==> config.mk <==
export PLATFORM = ihp-sg13g2
export DESIGN_NAME = bldc_motion_sequencer
export DESIGN_NICKNAME = d
export VERILOG_FILES = /design/src/rtl/bldc_motion_sequencer.sv
export SDC_FILE = /design/constraint.sdc
export NUM_CORES = 1
export LEC_CHECK = 0
export BUFFER_PORTS_ARGS = -buffer_cell sg13g2_buf_2
export CAP_MARGIN = 20
export CELL_PAD_IN_SITES_DETAIL_PLACEMENT = 0
export CELL_PAD_IN_SITES_GLOBAL_PLACEMENT = 1
export CORE_UTILIZATION = 48
export CTS_BUF_LIST = sg13g2_buf_8
export DETAILED_ROUTE_END_ITERATION = 10
export PLACE_DENSITY = 0.89
export SKIP_CTS_REPAIR_TIMING = 1
export SYNTH_ARGS = -nofsm -noshare
export SYNTH_HDL_FRONTEND = slang
export SYNTH_SLANG_ARGS = --single-unit
==> constraint.sdc <==
create_clock -name clk -period 3.9 [get_ports clk]
set_input_delay 0.585 -clock clk [delete_from_list [all_inputs] [get_ports clk]]
set_output_delay 0.585 -clock clk [all_outputs]
set_load 0.02 [all_outputs]
==> src/rtl/bldc_motion_sequencer.sv <==
// rtl/bldc_motion_sequencer.sv - BLDC enable/direction/duty sequencer with duty ramping and fault latching
package bldc_motion_sequencer_pkg;
  typedef enum logic [1:0] {
    DIR_NONE = 2'd0,
    DIR_CW   = 2'd1,
    DIR_CCW  = 2'd2
  } rotation_direction_t;

  typedef logic [2:0] hall_states_t;
endpackage

module bldc_motion_sequencer
  import bldc_motion_sequencer_pkg::*;
#(
  parameter int duty_width          = 11,
  parameter int max_duty            = 1002,
  parameter int stop_timeout_cycles = 5_400_000,
  parameter int prescaler_width     = 16
) (
  input  logic                       clk,
  input  logic                       reset,
  input  logic                       enable_req,
  input  rotation_direction_t        target_dir,
  input  logic [duty_width-1:0]      target_duty,
  input  logic [duty_width-1:0]      ramp_step,
  input  logic [prescaler_width-1:0] ramp_div,
  input  hall_states_t               hall_values,
  input  logic                       hall_error,
  input  logic                       fault_n,
  input  logic                       overcurrent_n,
  input  logic                       fault_clear,
  output logic                       gate_enable,
  output rotation_direction_t        dir,
  output logic [duty_width-1:0]      duty,
  output logic [2:0]                 seq_state,
  output logic [2:0]                 fault_cause,
  output logic                       at_target
);

  typedef enum logic [2:0] {
    ST_IDLE      = 3'd0,
    ST_RAMP      = 3'd1,
    ST_RUN       = 3'd2,
    ST_RAMP_DOWN = 3'd3,
    ST_WAIT_STOP = 3'd4,
    ST_FAULT     = 3'd5
  } seq_state_t;

  localparam int stop_cnt_width = $clog2(stop_timeout_cycles);
  localparam logic [stop_cnt_width-1:0] stop_last = stop_cnt_width'(stop_timeout_cycles - 1);
  localparam logic [duty_width-1:0] max_duty_c = duty_width'(max_duty);
  localparam logic [duty_width-1:0] duty_zero  = '0;

  seq_state_t                 state_q, state_d;
  logic                       fault_s1, fault_s2, oc_s1, oc_s2;
  hall_states_t               hall_s1, hall_s2, hall_prev;
  logic                       hall_change;
  logic [2:0]                 fault_src;
  logic                       fault_entry;
  logic [prescaler_width-1:0] presc;
  logic                       tick;
  logic [stop_cnt_width-1:0]  stop_cnt;
  logic [duty_width-1:0]      eff_target, step_eff, duty_step, duty_d;
  logic                       gate_d, at_target_d;
  rotation_direction_t        dir_d;
  logic [2:0]                 cause_d;

  // Move cur toward goal by at most stp, landing exactly on goal when within reach
  function automatic logic [duty_width-1:0] approach(input logic [duty_width-1:0] cur,
                                                      input logic [duty_width-1:0] goal,
                                                      input logic [duty_width-1:0] stp);
    if (goal >= cur) return (goal - cur <= stp) ? goal : cur + stp;
    else             return (cur - goal <= stp) ? goal : cur - stp;
  endfunction

  assign eff_target  = (target_duty > max_duty_c) ? max_duty_c : target_duty;
  assign step_eff    = (ramp_step == duty_zero) ? duty_width'(1) : ramp_step;
  assign hall_change = (hall_s2 != hall_prev);
  // hall_error only matters while the bridge is actually driven
  assign fault_src   = {hall_error & gate_enable, ~oc_s2, ~fault_s2};
  assign fault_entry = |fault_src;
  // >= rather than == so a shrinking ramp_div cannot strand the prescaler above it
  assign tick        = (presc >= ramp_div);
  assign seq_state   = state_q;

  // Two-flop synchronizers for the asynchronous fault lines and hall inputs
  always_ff @(posedge clk) begin
    if (reset) begin
      fault_s1  <= 1'b1;
      fault_s2  <= 1'b1;
      oc_s1     <= 1'b1;
      oc_s2     <= 1'b1;
      hall_s1   <= '1;
      hall_s2   <= '1;
      hall_prev <= '1;
    end else begin
      fault_s1  <= fault_n;
      fault_s2  <= fault_s1;
      oc_s1     <= overcurrent_n;
      oc_s2     <= oc_s1;
      hall_s1   <= hall_values;
      hall_s2   <= hall_s1;
      hall_prev <= hall_s2;
    end
  end

  // State register
  always_ff @(posedge clk) begin
    if (reset) state_q <= ST_IDLE;
    else       state_q <= state_d;
  end

  // Next-state decision; fault entry overrides everything
  always_comb begin
    state_d = state_q;
    case (state_q)
      ST_IDLE:
        if (enable_req && target_dir != DIR_NONE && fault_cause == 3'b000) state_d = ST_RAMP;
      ST_RAMP:
        if (!enable_req || target_dir != dir) state_d = ST_RAMP_DOWN;
        else if (duty == eff_target)          state_d = ST_RUN;
      ST_RUN:
        if (!enable_req || target_dir != dir) state_d = ST_RAMP_DOWN;
        else if (duty != eff_target)          state_d = ST_RAMP;
      ST_RAMP_DOWN:
        if (duty == duty_zero)                       state_d = ST_WAIT_STOP;
        else if (enable_req && target_dir == dir)    state_d = ST_RAMP;
      ST_WAIT_STOP:
        if (!hall_change && stop_cnt == stop_last) state_d = ST_IDLE;
      ST_FAULT:
        if (fault_clear && !fault_entry) state_d = ST_WAIT_STOP;
      default:
        state_d = ST_IDLE;
    endcase
    if (fault_entry) state_d = ST_FAULT;
  end

  // Next output values derived from the state being entered
  always_comb begin
    duty_step = duty;
    if (tick && state_q == ST_RAMP)           duty_step = approach(duty, eff_target, step_eff);
    else if (tick && state_q == ST_RAMP_DOWN) duty_step = approach(duty, duty_zero, step_eff);
    gate_d      = 1'b0;
    dir_d       = dir;
    duty_d      = duty_zero;
    cause_d     = fault_cause;
    at_target_d = 1'b0;
    case (state_d)
      ST_IDLE: dir_d = DIR_NONE;
      ST_RAMP: begin
        gate_d = 1'b1;
        duty_d = duty_step;
        if (state_q == ST_IDLE) dir_d = target_dir;
      end
      ST_RUN: begin
        gate_d      = 1'b1;
        duty_d      = duty_step;
        at_target_d = 1'b1;
      end
      ST_RAMP_DOWN: begin
        gate_d = 1'b1;
        duty_d = duty_step;
      end
      ST_WAIT_STOP: if (state_q == ST_FAULT) cause_d = 3'b000;
      ST_FAULT:     cause_d = fault_cause | fault_src;
      default: ;
    endcase
  end

  // Registered outputs
  always_ff @(posedge clk) begin
    if (reset) begin
      gate_enable <= 1'b0;
      dir         <= DIR_NONE;
      duty        <= '0;
      fault_cause <= 3'b000;
      at_target   <= 1'b0;
    end else begin
      gate_enable <= gate_d;
      dir         <= dir_d;
      duty        <= duty_d;
      fault_cause <= cause_d;
      at_target   <= at_target_d;
    end
  end

  // Ramp prescaler: restarts on entry to either ramp state, idle at 0 elsewhere
  always_ff @(posedge clk) begin
    if (reset)                                                  presc <= '0;
    else if (state_d == ST_RAMP && state_q != ST_RAMP)          presc <= '0;
    else if (state_d == ST_RAMP_DOWN && state_q != ST_RAMP_DOWN) presc <= '0;
    else if (state_q == ST_RAMP || state_q == ST_RAMP_DOWN)     presc <= tick ? '0 : presc + prescaler_width'(1);
    else                                                        presc <= '0;
  end

  // Rotor-stop timer: counts quiet cycles in WAIT_STOP, restarts on any hall edge
  always_ff @(posedge clk) begin
    if (reset || state_q != ST_WAIT_STOP) stop_cnt <= '0;
    else if (hall_change)                 stop_cnt <= '0;
    else if (stop_cnt != stop_last)       stop_cnt <= stop_cnt + stop_cnt_width'(1);
  end

endmodule

==> ihp-sg13g2_excerpts/config.mk <==
# Some lines of ihp-sg13g2/config.mk
# A value set with ?= is a default, which the design's own settings replace.
export DONT_USE_CELLS += \
sg13g2_lgcp_1 \
sg13g2_sighold \
sg13g2_slgcp_1 \
sg13g2_dfrbp_2
export IO_PLACER_V ?= Metal2
export IO_PLACER_H ?= Metal3
export CORE_MARGIN ?= 17.5
export PLACE_DENSITY ?= 0.65
export MIN_ROUTING_LAYER    ?= Metal2
export MAX_ROUTING_LAYER    ?= Metal5
==> ihp-sg13g2_excerpts/tech.lef <==
# Some lines of ihp-sg13g2/lef/sg13g2_tech.lef
LAYER Metal2
  TYPE ROUTING ;
  DIRECTION VERTICAL ;
  PITCH 0.48 ;
  WIDTH 0.20 ;
END Metal2
LAYER Metal3
  TYPE ROUTING ;
  DIRECTION HORIZONTAL ;
  PITCH 0.42 ;
  WIDTH 0.20 ;
END Metal3
LAYER Metal4
  TYPE ROUTING ;
  DIRECTION VERTICAL ;
  PITCH 0.48 ;
  WIDTH 0.20 ;
END Metal4
LAYER Metal5
  TYPE ROUTING ;
  DIRECTION HORIZONTAL ;
  PITCH 0.42 ;
  WIDTH 0.20 ;
END Metal5
# Some lines of ihp-sg13g2/lef/sg13g2_stdcell.lef
SITE CoreSite
  CLASS CORE ;
  SIZE 0.48 BY 3.78 ;
END CoreSite
==> ihp-sg13g2_excerpts/setRC.tcl <==
# Some lines of ihp-sg13g2/setRC.tcl
# kohm/um and pF/um, for estimates until the routed wires are extracted.
set_layer_rc -layer Metal2 -resistance 2.53519E-03 -capacitance 1.69121E-04
set_layer_rc -layer Metal3 -resistance 1.54329E-03 -capacitance 1.82832E-04
set_layer_rc -layer Metal4 -resistance 6.31424E-04 -capacitance 1.66454E-04
set_layer_rc -layer Metal5 -resistance 6.84051E-04 -capacitance 8.57431E-05
set_wire_rc -signal -resistance 2.07259E-03 -capacitance 1.73072E-04
set_wire_rc -clock -resistance 2.48603E-03 -capacitance 1.44812E-04
==> ihp-sg13g2_excerpts/cells.lib <==
/* An excerpt, not the whole library; the values are those that the flow read. It holds, for a
   selection of cell families, the type with the most instances after synthesis (run 1). Some cells
   of the worst setup path after synthesis (run 1) are included. Some of that path's arcs have their
   delay table, in full. Of an arc's conditions, only those that set its delay on the path are kept.
   Further tables are examples, with their first few index points only. Everything else is left out.
   */
/* ihp-sg13g2/lib/sg13g2_stdcell_typ_1p20V_25C.lib */
library (sg13g2_stdcell_typ_1p20V_25C) {
  delay_model : table_lookup;
  capacitive_load_unit (1,pf);
  leakage_power_unit : "1pW";
  time_unit : "1ns";
  voltage_unit : "1V";
  nom_temperature : 25;
  nom_voltage : 1.2;
  operating_conditions (sg13g2_stdcell_typ_1p20V_25C) {
    process : 1;
    temperature : 25;
    voltage : 1.2;
  }
  lu_table_template (TIMING_DELAY_7x7ds1) {
    variable_1 : input_net_transition;
    variable_2 : total_output_net_capacitance;
  }
  power_lut_template (passive_POWER_7x1ds1) {
    variable_1 : input_transition_time;
  }
  cell (sg13g2_a21oi_1) {
    area : 9.072;
    cell_leakage_power : 114.477;
    pin (Y) {
      direction : "output";
      function : "!((A1*A2)+B1)";
    }
    pin (A1) {
      direction : "input";
      capacitance : 0.00301392;
    }
    pin (A2) {
      direction : "input";
      capacitance : 0.00304949;
    }
    pin (B1) {
      direction : "input";
      capacitance : 0.00287829;
    }
  }
  cell (sg13g2_dfrbpq_1) {
    area : 48.9888;
    cell_leakage_power : 510.516;
    pin (Q) {
      direction : "output";
      function : "IQ";
    }
    pin (CLK) {
      direction : "input";
      capacitance : 0.00276968;
      internal_power () {
        rise_power (passive_POWER_7x1ds1) {
          index_1 ("0.0186, 0.0966, 0.174");
          values ( \
            "0.0110468, 0.0106605, 0.0106869" \
          );
        }
      }
    }
    pin (D) {
      direction : "input";
      capacitance : 0.00141962;
    }
    pin (RESET_B) {
      direction : "input";
      capacitance : 0.00508666;
    }
    ff (IQ,IQN) {
      clear : "RESET_B'";
      clocked_on : "CLK";
      next_state : "D";
    }
  }
  cell (sg13g2_nand2_1) {
    area : 7.2576;
    cell_leakage_power : 81.2456;
    pin (Y) {
      direction : "output";
      function : "!(A*B)";
    }
    pin (A) {
      direction : "input";
      capacitance : 0.00288593;
    }
    pin (B) {
      direction : "input";
      capacitance : 0.00297812;
    }
  }
  cell (sg13g2_nor2_1) {
    area : 7.2576;
    cell_leakage_power : 82.9235;
    pin (Y) {
      direction : "output";
      function : "!(A+B)";
    }
    pin (A) {
      direction : "input";
      capacitance : 0.00304068;
    }
    pin (B) {
      direction : "input";
      capacitance : 0.00291906;
    }
  }
  cell (sg13g2_nor4_2) {
    area : 21.7728;
    pin (Y) {
      direction : "output";
      function : "!(A+B+C+D)";
      timing () {
        related_pin : "A";
        timing_sense : negative_unate;
        timing_type : combinational;
        cell_rise (TIMING_DELAY_7x7ds1) {
          index_1 ("0.0186, 0.0966, 0.174, 0.3294, 0.6408, 1.263, 2.5074");
          index_2 ("0.001, 0.0468, 0.078, 0.1296, 0.216, 0.36, 0.6");
          values ( \
            "0.111204, 0.386114, 0.570494, 0.875226, 1.38517, 2.23498, 3.65122", \
            "0.13666, 0.41212, 0.597162, 0.9026, 1.41326, 2.26325, 3.67965", \
            "0.153314, 0.431654, 0.616906, 0.92241, 1.43355, 2.28362, 3.69974", \
            "0.175937, 0.465974, 0.651832, 0.95763, 1.47227, 2.31937, 3.73643", \
            "0.202236, 0.523651, 0.715443, 1.02435, 1.53574, 2.3867, 3.80406", \
            "0.226634, 0.61119, 0.819002, 1.14323, 1.66535, 2.51877, 3.93516", \
            "0.251214, 0.738489, 0.981652, 1.3404, 1.89618, 2.77534, 4.20275" \
          );
        }
      }
    }
    pin (A) {
      direction : "input";
      capacitance : 0.00575888;
    }
    pin (B) {
      direction : "input";
      capacitance : 0.00571716;
    }
    pin (C) {
      direction : "input";
      capacitance : 0.00567206;
    }
    pin (D) {
      direction : "input";
      capacitance : 0.00553397;
    }
  }
  cell (sg13g2_o21ai_1) {
    area : 9.072;
    cell_leakage_power : 126.64;
    pin (Y) {
      direction : "output";
      function : "!((A1+A2)*B1)";
      timing () {
        related_pin : "B1";
        timing_sense : negative_unate;
        timing_type : combinational;
        when : "(!A1 * A2)";
        cell_fall (TIMING_DELAY_7x7ds1) {
          index_1 ("0.0186, 0.0966, 0.174, 0.3294, 0.6408, 1.263, 2.5074");
          index_2 ("0.001, 0.0234, 0.039, 0.0648, 0.108, 0.18, 0.3");
          values ( \
            "0.0305325, 0.125421, 0.189685, 0.295857, 0.473533, 0.769475, 1.2627", \
            "0.0513187, 0.164905, 0.230136, 0.336448, 0.514298, 0.81075, 1.30396", \
            "0.0623565, 0.198658, 0.268314, 0.376429, 0.554242, 0.850408, 1.34397", \
            "0.0764785, 0.250706, 0.332275, 0.450627, 0.633447, 0.929889, 1.42266", \
            "0.0946925, 0.325776, 0.429484, 0.57201, 0.778373, 1.08925, 1.58432", \
            "0.116567, 0.429012, 0.565673, 0.750947, 1.00547, 1.36629, 1.89842", \
            "0.139551, 0.558188, 0.747135, 0.995308, 1.33004, 1.78661, 2.42144" \
          );
        }
      }
    }
    pin (A1) {
      direction : "input";
      capacitance : 0.00337155;
    }
    pin (A2) {
      direction : "input";
      capacitance : 0.0033406;
    }
    pin (B1) {
      direction : "input";
      capacitance : 0.00320963;
    }
  }
}
Cells and area after synthesis (run 1), for the excerpt's cell types.
Cells by type: nor2_1 (count 125, area 907.2 um2); nand2_1 (count 82, area 595.1 um2); o21ai_1 (count 76, area 689.5 um2); a21oi_1 (count 75, area 680.4 um2); dfrbpq_1 (count 73, area 3576.2 um2); nor4_2 (count 3, area 65.3 um2); types not in the excerpt (29) (count 607, area 6571.0 um2); all cells (count 1041, area 13084.7 um2).

Cell delays on the worst setup path before layout (run 1). Ideal clock, no wire load.

Kind: input to register. Input arrival: 0.5850 ns.

Arc by arc: buf_4 (pins A->X, edges fall->fall, input transition 0.0000 ns, fanout 6, load 0.0177 pF, cell delay 0.0651 ns); a21o_1 (pins A2->X, edges fall->fall, input transition 0.0280 ns, fanout 2, load 0.0058 pF, cell delay 0.1180 ns); a21o_1 (pins A2->X, edges fall->fall, input transition 0.0356 ns, fanout 2, load 0.0063 pF, cell delay 0.1227 ns); buf_4 (pins A->X, edges fall->fall, input transition 0.0372 ns, fanout 10, load 0.0293 pF, cell delay 0.0911 ns); a221oi_1 (pins B2->Y, edges fall->rise, input transition 0.0375 ns, fanout 1, load 0.0027 pF, cell delay 0.1292 ns); buf_2 (pins A->X, edges rise->rise, input transition 0.1040 ns, fanout 5, load 0.0183 pF, cell delay 0.1227 ns); a21oi_2 (pins A2->Y, edges rise->fall, input transition 0.0513 ns, fanout 6, load 0.0215 pF, cell delay 0.0976 ns); a221oi_1 (pins B1->Y, edges fall->rise, input transition 0.0823 ns, fanout 3, load 0.0113 pF, cell delay 0.2107 ns); a21oi_1 (pins A2->Y, edges rise->fall, input transition 0.2101 ns, fanout 1, load 0.0058 pF, cell delay 0.1240 ns); nor4_2 (pins A->Y, edges fall->rise, input transition 0.0762 ns, fanout 4, load 0.0140 pF, cell delay 0.2085 ns); xnor2_1 (pins B->Y, edges rise->rise, input transition 0.1800 ns, fanout 3, load 0.0077 pF, cell delay 0.1436 ns); or2_1 (pins B->X, edges rise->rise, input transition 0.1170 ns, fanout 2, load 0.0062 pF, cell delay 0.1075 ns); nand4_1 (pins D->Y, edges rise->fall, input transition 0.0388 ns, fanout 1, load 0.0029 pF, cell delay 0.1051 ns); a221oi_1 (pins B1->Y, edges fall->rise, input transition 0.0729 ns, fanout 1, load 0.0062 pF, cell delay 0.1608 ns); a21oi_2 (pins A2->Y, edges rise->fall, input transition 0.1469 ns, fanout 3, load 0.0161 pF, cell delay 0.1186 ns); buf_8 (pins A->X, edges fall->fall, input transition 0.0784 ns, fanout 10, load 0.0305 pF, cell delay 0.1021 ns); a221oi_1 (pins A1->Y, edges fall->rise, input transition 0.0288 ns, fanout 1, load 0.0033 pF, cell delay 0.1311 ns); o21ai_1 (pins B1->Y, edges rise->fall, input transition 0.1117 ns, fanout 1, load 0.0029 pF, cell delay 0.0637 ns); a221oi_1 (pins B1->Y, edges fall->rise, input transition 0.0466 ns, fanout 1, load 0.0014 pF, cell delay 0.1087 ns).

Arrival time: 2.9158 ns. Required time: 3.7617 ns. Setup slack: 0.8458 ns.

==> summary.txt, run 1 <==
Status
  – Outcome: finished, violations left
  – Failing checks: fanout limit

Floorplan
  – Die Y-Extent: ~200 microns
  – Row count: between 40 and 50
  – Total core area: 26760 sq um
  – Die footprint: approximately 40000 sq um
  – Tapcells: 0
  – Die Span X: about 200 microns
  – Num ports: between 70 and 80
  – Starting density of the core: 0.4890

Pwr
  – Int Power: about 1500 uW
  – NetSw: ~410 uW
  – Switching Fraction: 0.2173
  – Gate power share: 0.162
  – Clock power frac: 0.281
  – Static Leakage: just over 0.8 uW
  – Seq pwr share: 0.557
  – Pwr/cell area: 130.3 nW/um^2
  – Maximum VDD drop: around 1.6 mV

Synthesis
  – Mean area per synthesized cell: 12.57 sq um
  – Most frequently used flop master after synthesis: dfrbpq_1
  – Yosys cell types: 35
  – Sequential area share after synthesis: 0.2733
  – Synth area leaders: dfrbpq_1 27%, xnor2_1 7.4%, nor2_1 6.9%
  – YS warnings: 1
  – Cells after Synth: around 1000
  – FF+latch count, synth: 73
  – Largest area contributor in the netlist: dfrbpq_1
  – Mapped cell area: 13090 sq um
  – Synth top area share: 0.2733

Drt
  – Number of remaining DRC errors: 0
  – Wire per inst: 24.16 microns
  – Wire length on Metal3: around 12 mm
  – Via count: 7551
  – Metal4 WL post-DR: ~1.5 mm
  – Metal2 WL: 14.93 mm
  – DR vias/cell: between 6 and 7
  – Detailed Route WL: 28.70 mm
  – Antenna viol nets, final: 0
  – Initial DRC count: 502
  – Pre-antenna DRT Iters: 5

Finish
  – Layout cell share with drive strength beyond 1: 0.08081
  – Final Non-Filler Cells: about 1200
  – Syn-to-layout area delta: 9.622%
  – Antenna cells: 0
  – Final nets: 1233

Placed design
  – Port bufs: 70
  – Placed cell count: 1164
  – GPL Wtd Cong: 0.5307
  – DP HPWL: 23.55 mm

Worst setup path
  – Worst-case reg-to-reg path depth: 16
  – Required time worst endpoint: roughly 4000 ps
  – Slowest CP cell: o21ai_1
  – Setup CP Type: input pin to flip-flop
  – RR Startpoint: duty[4]
  – Worst path top cell family by delay: compound AO/OA/AOI/OAI gates
  – CP Max Fanout: 8
  – RR Endpoint: duty[3]
  – CP peak stage delay: 380 ps
  – R2r setup slk: 700 ps
  – Startpoint Class: input pin
  – Worst setup EP type: flip-flop
  – CP Cell Sequence: buf_2 > nand3_1 > o21ai_1 > a221oi_1 > nor4_2 > o21ai_1 > a221oi_1 > or2_1 > nand4_1 > a21oi_1 > or4_1 > a21oi_1 > or2_1 > nor2_2 > a22oi_1 > a21o_1
  – Arrival time at the worst endpoint: 3810 ps
  – Worst Path Buf+Inv: 1

CTS
  – # clock sinks: 73
  – Clock Path Buffers: 2
  – CTS buffer count: 17
  – CTS root buf: buf_8
  – Max H-tree Level: 4
  – Clock Latency Late Sink: 230 ps
  – CTS tree: built
  – Clk slew on worst S/H paths: 30 ps

Global route
  – GRT Residual Overflow: 0
  – Vias in the first global route: ~7400
  – Largest net degree at the start of global routing: 17
  – Global Route Usage Sum: 0.09609
  – First-pass GRT wire length: 45.33 mm
  – Initial antenna violation count: 0

Timing
  – Final setup viols: 0
  – Worst-Margin Slew: 545.1 ps
  – Final Skew: about 2.9 ps
  – Max-fanout violation count: 1
  – Final hold violation count: 0
  – Setup TNS: 0 ps
  – Rel. slew slack: 0.7826
  – Fin crit period: 3692 ps
  – Unrepaired setup endpoints after global routing: false
  – Pins Over Slew Limit: 0
  – FMAX: ~270 MHz
  – Fin crit share: 0.9467

Flow run
  – Max Cap Viol: 0

Min path
  – Worst Hold Class: flip-flop to flip-flop
  – WHS Endpoint: fault_cause[0]
  – Hold-critical path depth: 1
  – Hold path startpoint: fault_s2
-- worst register-to-register path: cells and delay by family, from the launching register on --
| kind | cells | stage delay [ps] |
|---|---|---|
| AO/OA/AOI/OAI | 7 | 1170 |
| buffers and inverters | 1 | 190 |
| flip-flops | 1 | 280 |
| AND/OR/NAND/NOR | 8 | 1450 |
-- power groups by stage --
stage               sequential, uW  combinational [uW]  clock (uW)
floorplan                     1050                 217           0
global placement              1050                 297           0
detailed placement            1050                 299           0
CTS                           1040                 301         534
global route                  1040                 338         563
finish                        1040                 303         525
-- through the flow --
stage | utilization | area [sq um] | setup WS, ps | power, uW | hold WS [ps]
3_5_place_dp | 0.5196 | 13910 | 75.28 | 1347 | 269.2
5_1_grt | 0.5360 | 14340 | 33.71 | 1942 | 286.8
6_report | 0.5360 | 14340 | 207.9 | 1869 | 278.0
4_1_cts | 0.5360 | 14340 | 291.7 | 1874 | 278.0
3_3_place_gp | 0.5196 | 13910 | 140.4 | 1345 | 268.8
2_1_floorplan | - | 13610 | 845.9 | 1267 | 253.0
-- worst max-delay path by stage --
stage / startpoint / endpoint / slack [ps] / cells past startpoint
after floorplan: target_duty[0] / duty[4] / 850 / 19
after global placement: target_duty[9] / duty[0] / 140 / 16
after detailed placement: target_duty[9] / duty[0] / 80 / 16
after CTS: target_duty[9] / duty[0] / 290 / 16
after global routing: target_duty[9] / duty[4] / 30 / 17
final: target_duty[9] / duty[3] / 210 / 16
-- cell type report --
class / count / area [sq um]
clock inverters: 7 / 38.10
clock buffers: 17 / 401.0
inverters: 61 / 332.0
multi-input cells: 827 / 8397
repair buffers: 130 / 1071
flip-flops and latches: 73 / 3576
fillers: 1616 / 12420
tie cells: 73 / 529.8
-- Yosys cell counts, types with 3 or more instances --
master,count
or2_1,36
nor4_2,3
inv_1,61
nand2b_1,26
a21o_1,31
buf_4,7
a21oi_1,75
buf_8,6
o21ai_1,76
buf_2,7
and4_1,6
a22oi_1,19
buf_1,58
a221oi_1,43
or3_1,11
xnor2_1,67
and2_1,20
nand3b_1,8
nor2b_1,20
nand4_1,15
nand2_1,82
nor4_1,33
nor2_1,125
mux2_1,3
nor3_1,27
and3_1,7
dfrbpq_1,73
nand3_1,47
or4_1,10
a21oi_2,3
xor2_1,31
-- sequential cells by signal, summed over array words and instances, names as in the netlist, 2 cells and up --
signal,flops
duty,11
hall_s1,3
hall_prev,3
seq_state,3
presc,16
stop_cnt,23
dir,2
fault_cause,3
hall_s2,3
-- kinds of logic (layout without fill, tap and decap cells) --
logic type / Yosys count / count (layout) / share of synthesized area
other: 1 / 73 / 0.0005547
flip-flops: 73 / 73 / 0.2733
AO/OA/AOI/OAI: 247 / 247 / 0.2016
AND/OR/NAND/NOR: 479 / 479 / 0.3273
XOR/XNOR: 98 / 98 / 0.1087
multiplexers: 3 / 3 / 0.004160
buffers and inverters: 140 / 215 / 0.08445
-- layout by cell type (no fill, tap or decap) --
| cell | instances |
|---|---|
| o21ai_1 | 76 |
| or3_1 | 11 |
| mux2_1 | 3 |
| nand2_1 | 82 |
| and4_1 | 6 |
| and3_1 | 7 |
| or2_1 | 36 |
| buf_8 | 17 |
| nor4_1 | 33 |
| nand2b_1 | 26 |
| a221oi_1 | 43 |
| nand4_1 | 15 |
| nand3_1 | 47 |
| nor2b_1 | 20 |
| tiehi | 73 |
| or4_1 | 10 |
| nand3b_1 | 8 |
| and2_1 | 20 |
| xor2_1 | 31 |
| a21oi_1 | 75 |
| dfrbpq_1 | 73 |
| buf_2 | 70 |
| nor4_2 | 3 |
| xnor2_1 | 67 |
| a21oi_2 | 3 |
| buf_1 | 60 |
| a21o_1 | 31 |
| nor3_1 | 27 |
| inv_1 | 68 |
| nand2_2 | 2 |
| nor2_2 | 1 |
| nor2_1 | 125 |
| a22oi_1 | 19 |
-- layer usage --
layer,GRT usage,up-vias,share of wire
Metal2,0.2395,3441,0.52
Metal4,0.007086,2,0.053
Metal5,0,-,0.00077
Metal1,-,3893,-
Metal3,0.1478,215,0.43
(Power assumes the default switching activity.)
==> inputs of run 2 (changes only) <==
- CORE_MARGIN: default -> 24
==> summary.txt, run 2 (same netlist as run 1, synthesis figures left out) <==
Floorplan
  – Row count: 43 (unchanged)
  – Die Span X: 213.1 microns (+6.5%)
  – Total core area: 26760 sq um (unchanged)
  – Die Y-Extent: 213.1 microns (+6.5%)
  – Num ports: 71 (unchanged)
  – Starting density of the core: 0.4890 (unchanged)
  – Die footprint: 45420 sq um (+13%)
  – Tapcells: 0 (unchanged)

Global route
  – GRT Residual Overflow: 0 (unchanged)
  – Largest net degree at the start of global routing: 17 (unchanged)
  – First-pass GRT wire length: 45.76 mm (+0.95%)
  – Global Route Usage Sum: 0.08554 (-0.01055)
  – Initial antenna violation count: 0 (unchanged)
  – Vias in the first global route: 7200 (-3.1%)

Timing
  – Final hold violation count: 0 (unchanged)
  – Rel. slew slack: 0.7996 (+0.01702)
  – Unrepaired setup endpoints after global routing: false
  – Max-fanout violation count: 1 (unchanged)
  – Final setup viols: 0 (unchanged)
  – Hold slack: 275.0 ps (-3.039 ps)
  – Pins Over Slew Limit: 0 (unchanged)
  – Setup TNS: 0 ps (unchanged)
  – Fin crit period: 3652 ps (-40.18 ps)
  – Final Skew: 6.586 ps (+3.725 ps)
  – Fin crit share: 0.9364 (-0.01030)
  – Worst-Margin Slew: 502.4 ps (-42.67 ps)
  – FMAX: 273.8 MHz (+1.1%)

Worst setup path
  – Setup CP Type: input pin to flip-flop
  – Worst setup EP type: flip-flop
  – Worst-case reg-to-reg path depth: 17 (+1)
  – Startpoint Class: input pin
  – CP Max Fanout: 7 (-1)
  – Arrival time at the worst endpoint: 3740 ps (-70 ps)
  – Required time worst endpoint: 3990 ps (-20 ps)

Pwr
  – Switching Fraction: 0.2178 (+0.0004957)
  – Total Power: 1873 uW (+0.21%)
  – Seq pwr share: 0.555 (-0.002)
  – Int Power: 1464 uW (+0.15%)
  – Pwr/cell area: 130.2 nW/um^2 (about the same)
  – Static Leakage: 0.8255 uW (+0.35%)
  – Clock power frac: 0.280 (about the same)
  – Maximum VDD drop: 2.938 mV (+80%)
  – Gate power share: 0.165 (+0.003)
  – NetSw: 407.8 uW (+0.44%)

Placed design
  – Port bufs: 70 (unchanged)
  – GPL Wtd Cong: 0.5220 (-1.6%)
  – DP HPWL: 24.19 mm (+2.7%)

Drt
  – Initial DRC count: 552 (+10%)
  – Pre-antenna DRT Iters: 4 (-1)
  – DR vias/cell: 6.341 (-0.23%)
  – Antenna viol nets, final: 0 (unchanged)
  – Wire per inst: 24.45 microns (+1.2%)
  – Via count: 7565 (+0.19%)
  – Number of remaining DRC errors: 0 (unchanged)
  – Detailed Route WL: 29.17 mm (+1.6%)

CTS
  – CTS buffer count: 17 (unchanged)
  – Clk slew on worst S/H paths: 30 ps (about the same)
  – CTS tree: built
  – Clock Path Buffers: 2 (unchanged)
  – CTS root buf: buf_8
  – # clock sinks: 73 (unchanged)
  – Max H-tree Level: 4 (unchanged)
  – Clock Latency Late Sink: 230 ps (about the same)

Finish
  – Most frequent cells in the layout: 125 x nor2_1, 82 x nand2_1, 76 x o21ai_1
  – Largest register by flop count: stop_cnt
  – Final nets: 1238 (+0.41%)
  – Antenna cells: 0 (unchanged)
  – Max reg flops: 23 (unchanged)
  – Syn-to-layout area delta: 9.900%
  – Commonest non-fill, non-tap cell in the layout: nor2_1
  – Layout cell share with drive strength beyond 1: 0.08047 (-0.0003387)
  – Top Registers: stop_cnt (23), presc (16), duty (11)
  – Final Util: 0.5374 (+0.001356)

Status
  – Failing checks: fanout limit
  – Outcome: finished, violations left

Flow run
  – Max Cap Viol: 0 (unchanged)

Min path
  – Worst Hold Class: flip-flop to flip-flop
  – Hold-critical path depth: 1 (unchanged)
-- run 2: cell count changes in the layout (fill, tap and decap cells not counted) --
| cell | delta |
|---|---|
| buf_1 | +5 |
-- run 2: layer usage --
layer | track usage | vias to the layer above | routed length (microns)
Metal1 | - | 3903 | -
Metal2 | 0.2261 | 3438 | 15550
Metal3 | 0.1259 | 224 | 12290
Metal4 | 0.001361 | 0 | 1332
Metal5 | 0 | - | 0
-- run 2: power by group through the flow --
stage | sequential (uW) | clock [uW] | combinational, uW
2_1_floorplan | 1050 | 0 | 217
3_3_place_gp | 1050 | 0 | 300
3_5_place_dp | 1050 | 0 | 303
4_1_cts | 1040 | 536 | 306
5_1_grt | 1040 | 563 | 343
6_report | 1040 | 524 | 309
-- run 2: worst paths after layout --
check | startpoint | endpoint | slack (ps)
worst min-delay path | fault_s1 | fault_s2 | 280
worst min register to register | fault_s1 | fault_s2 | 280
worst max register to register | duty[4] | duty[4] | 710
worst max-delay path | target_duty[9] | duty[4] | 250
-- run 2: through the flow --
step | worst slack (ps) | instance area [sq um] | instances
floorplan | 845.9 | 13610 | 1113
global placement | 122.8 | 13940 | 1169
detailed placement | 113.4 | 13940 | 1169
CTS | 321.2 | 14380 | 1193
global route | 0.3020 | 14380 | 1193
finish | 248.1 | 14380 | 1193
-- run 2: final cells by class --
| cell class | count | area (sq um) |
|---|---|---|
| Multi-Input combinational cell | 827 | 8397 |
| Sequential cell | 73 | 3576 |
| Fill cell | 1596 | 12380 |
| Inverter | 61 | 332.0 |
| Tie cell | 73 | 529.8 |
| Clock buffer | 17 | 401.0 |
| Timing Repair Buffer | 135 | 1107 |
| Clock inverter | 7 | 38.10 |
-- run 2: worst max-delay path, stage by stage --
cell and delay [ps]:
buf_2 90, nand3_1 280, o21ai_1 380, a221oi_1 290, nor4_2 330, o21ai_1 250, a221oi_1 270, or2_1 140
nand4_1 130, a21oi_1 100, or4_1 150, a21oi_1 70, or2_1 200, buf_1 140, a221oi_1 160, o21ai_1 80
a221oi_1 120
==> inputs of run 3 (changes only) <==
- CORE_ASPECT_RATIO: default -> 0.7
- SKIP_CTS_REPAIR_TIMING: 1 -> default
==> summary.txt, run 3 (same netlist as run 1, synthesis figures left out) <==
Status
  – Outcome: finished, violations left
  – Failing checks: fanout limit

Pwr
  – Maximum VDD drop: 2.635 mV (-10%)
  – NetSw: 411.9 uW (+1.0%)
  – Int Power: 1462 uW (-0.14%)
  – Static Leakage: 0.7856 uW (-4.8%)
  – Seq pwr share: 0.554 (about the same)
  – Gate power share: 0.167 (+0.002)
  – Clock power frac: 0.279 (about the same)
  – Total Power: 1875 uW (+0.11%)
  – Switching Fraction: 0.2197 (+0.001957)
  – Pwr/cell area: 130.4 nW/um^2 (+0.16%)

CTS
  – Clock Latency Late Sink: 220 ps (about the same)
  – # clock sinks: 73 (unchanged)
  – CTS root buf: buf_8
  – CTS buffer count: 17 (unchanged)
  – Max H-tree Level: 4 (unchanged)
  – CTS tree: built
  – Clk slew on worst S/H paths: 30 ps (about the same)
  – Clock Path Buffers: 2 (unchanged)

Floorplan
  – Die footprint: 45670 sq um (+0.56%)
  – Row count: 35 (-19%)
  – Die Span X: 245.3 microns (+15%)
  – Tapcells: 0 (unchanged)
  – Starting density of the core: 0.5014 (+0.01237)
  – Total core area: 26100 sq um (-2.5%)
  – Die Y-Extent: 186.1 microns (-13%)
  – Num ports: 71 (unchanged)

Timing
  – Fin crit share: 0.9421 (+0.005732)
  – Worst-Margin Slew: 612.9 ps (+110.5 ps)
  – Hold slack: 275.1 ps (+0.07600 ps)
  – Final Skew: 3.851 ps (-2.735 ps)
  – FMAX: 272.2 MHz (-0.61%)
  – Setup TNS: 0 ps (unchanged)
  – Max-fanout violation count: 1 (unchanged)
  – Final hold violation count: 0 (unchanged)
  – Fin crit period: 3674 ps (+22.36 ps)
  – Rel. slew slack: 0.7556 (-0.04407)
  – Unrepaired setup endpoints after global routing: false
  – Final setup viols: 0 (unchanged)
  – Pins Over Slew Limit: 0 (unchanged)

Drt
  – Antenna viol nets, final: 0 (unchanged)
  – Pre-antenna DRT Iters: 5 (+1)
  – Number of remaining DRC errors: 0 (unchanged)
  – Detailed Route WL: 30.53 mm (+4.6%)
  – Initial DRC count: 431 (-22%)
  – Via count: 7562 (-0.040%)
  – DR vias/cell: 6.349 (+0.13%)
  – Wire per inst: 25.63 microns (+4.8%)

Global route
  – Largest net degree at the start of global routing: 17 (unchanged)
  – GRT Residual Overflow: 0 (unchanged)
  – Global Route Usage Sum: 0.08830 (+0.002766)
  – First-pass GRT wire length: 48.10 mm (+5.1%)
  – Vias in the first global route: 7709 (+7.1%)
  – Initial antenna violation count: 0 (unchanged)

Min path
  – Worst Hold Class: flip-flop to flip-flop

Worst setup path
  – CP Max Fanout: 8 (+1)
  – Required time worst endpoint: 3990 ps (about the same)
  – Arrival time at the worst endpoint: 3760 ps (+20 ps)
  – Worst setup EP type: flip-flop
  – Setup CP Type: input pin to flip-flop
  – Startpoint Class: input pin

Finish
  – Most frequent cells in the layout: 124 x nor2_1, 82 x nand2_1, 76 x o21ai_1
  – Multi-input gate area: 8401 sq um (about the same)
  – Top Registers: stop_cnt (23), presc (16), duty (11)
  – Antenna cells: 0 (unchanged)
  – Fill count: 1518 (-4.9%)
  – Max reg flops: 23 (unchanged)
  – Commonest non-fill, non-tap cell in the layout: nor2_1
  – Layout cell share with drive strength beyond 1: 0.08312 (+0.002654)
  – Final nets: 1236 (-0.16%)
  – Syn-to-layout area delta: 9.845% (about the same)
  – Storage cell area: 3576 sq um (unchanged)
  – Final Util: 0.5507 (+0.01332)
  – Largest register by flop count: stop_cnt

Placed design
  – GPL Wtd Cong: 0.5188 (-0.61%)
  – DP HPWL: 25.51 mm (+5.4%)
  – Port bufs: 70 (unchanged)

Flow run
  – Max Cap Viol: 0 (unchanged)
run 3: power groups by stage:
| stage | registers (uW) | clock network (uW) | logic, uW |
|---|---|---|---|
| 2_1_floorplan | 1050 | 0 | 217 |
| 3_3_place_gp | 1050 | 0 | 299 |
| 3_5_place_dp | 1050 | 0 | 302 |
| 4_1_cts | 1040 | 534 | 304 |
| 5_1_grt | 1040 | 565 | 345 |
| 6_report | 1040 | 523 | 313 |
run 3: worst paths after layout:
kind / from / endpoint / slack, ps / cells after the start
worst max-delay path: target_duty[10] / duty[4] / 230 / 18
worst min-delay path: oc_s2 / fault_cause[1] / 280 / 1
worst max register to register: duty[1] / duty[4] / 600 / 16
worst min register to register: oc_s2 / fault_cause[1] / 280 / 1
run 3: per-stage QoR:
step	worst slack [ps]	instance area, sq um	instances
2_1_floorplan	845.9	13610	1113
3_3_place_gp	80.01	13900	1163
3_5_place_dp	15.37	13900	1163
4_1_cts	243.8	14340	1187
5_1_grt	2.484	14370	1191
6_report	225.8	14370	1191
run 3: final cells by class:
cell class | instances | area share
timing repair buffer | 133 | 0.07624
clock buffer | 17 | 0.02790
sequential | 73 | 0.2488
tie | 73 | 0.03686
clock inverter | 7 | 0.002651
multi-input combinational | 827 | 0.5844
inverter | 61 | 0.02310
run 3: metal layers:
layer   up-vias  share of wire  track usage  wire length (microns)
Metal3      175           0.53       0.1679                  16100
Metal1     3888              -            -                      -
Metal4        8          0.024            0                    733
Metal2     3491           0.45       0.1867                  13650
Metal5        -         0.0013            0                     41
run 3: timing repair:
action / in CTS / in global routing
setup buffers: 0 / 4
endpoints found under the setup margin: 0 / 7
hold buffers: 0 / 0
resized for setup: 0 / 1
run 3: critical path: stages:
cell and delay, ps:
buf_2 100, buf_1 160, nor2_1 230, nor3_1 80
a221oi_1 330, nor4_2 190, a221oi_1 290, a21oi_1 150
nor4_2 270, xnor2_1 190, or2_1 130, nand4_1 120
a221oi_1 210, a21oi_2 210, buf_1 170, a221oi_1 170
o21ai_1 80, a221oi_1 110
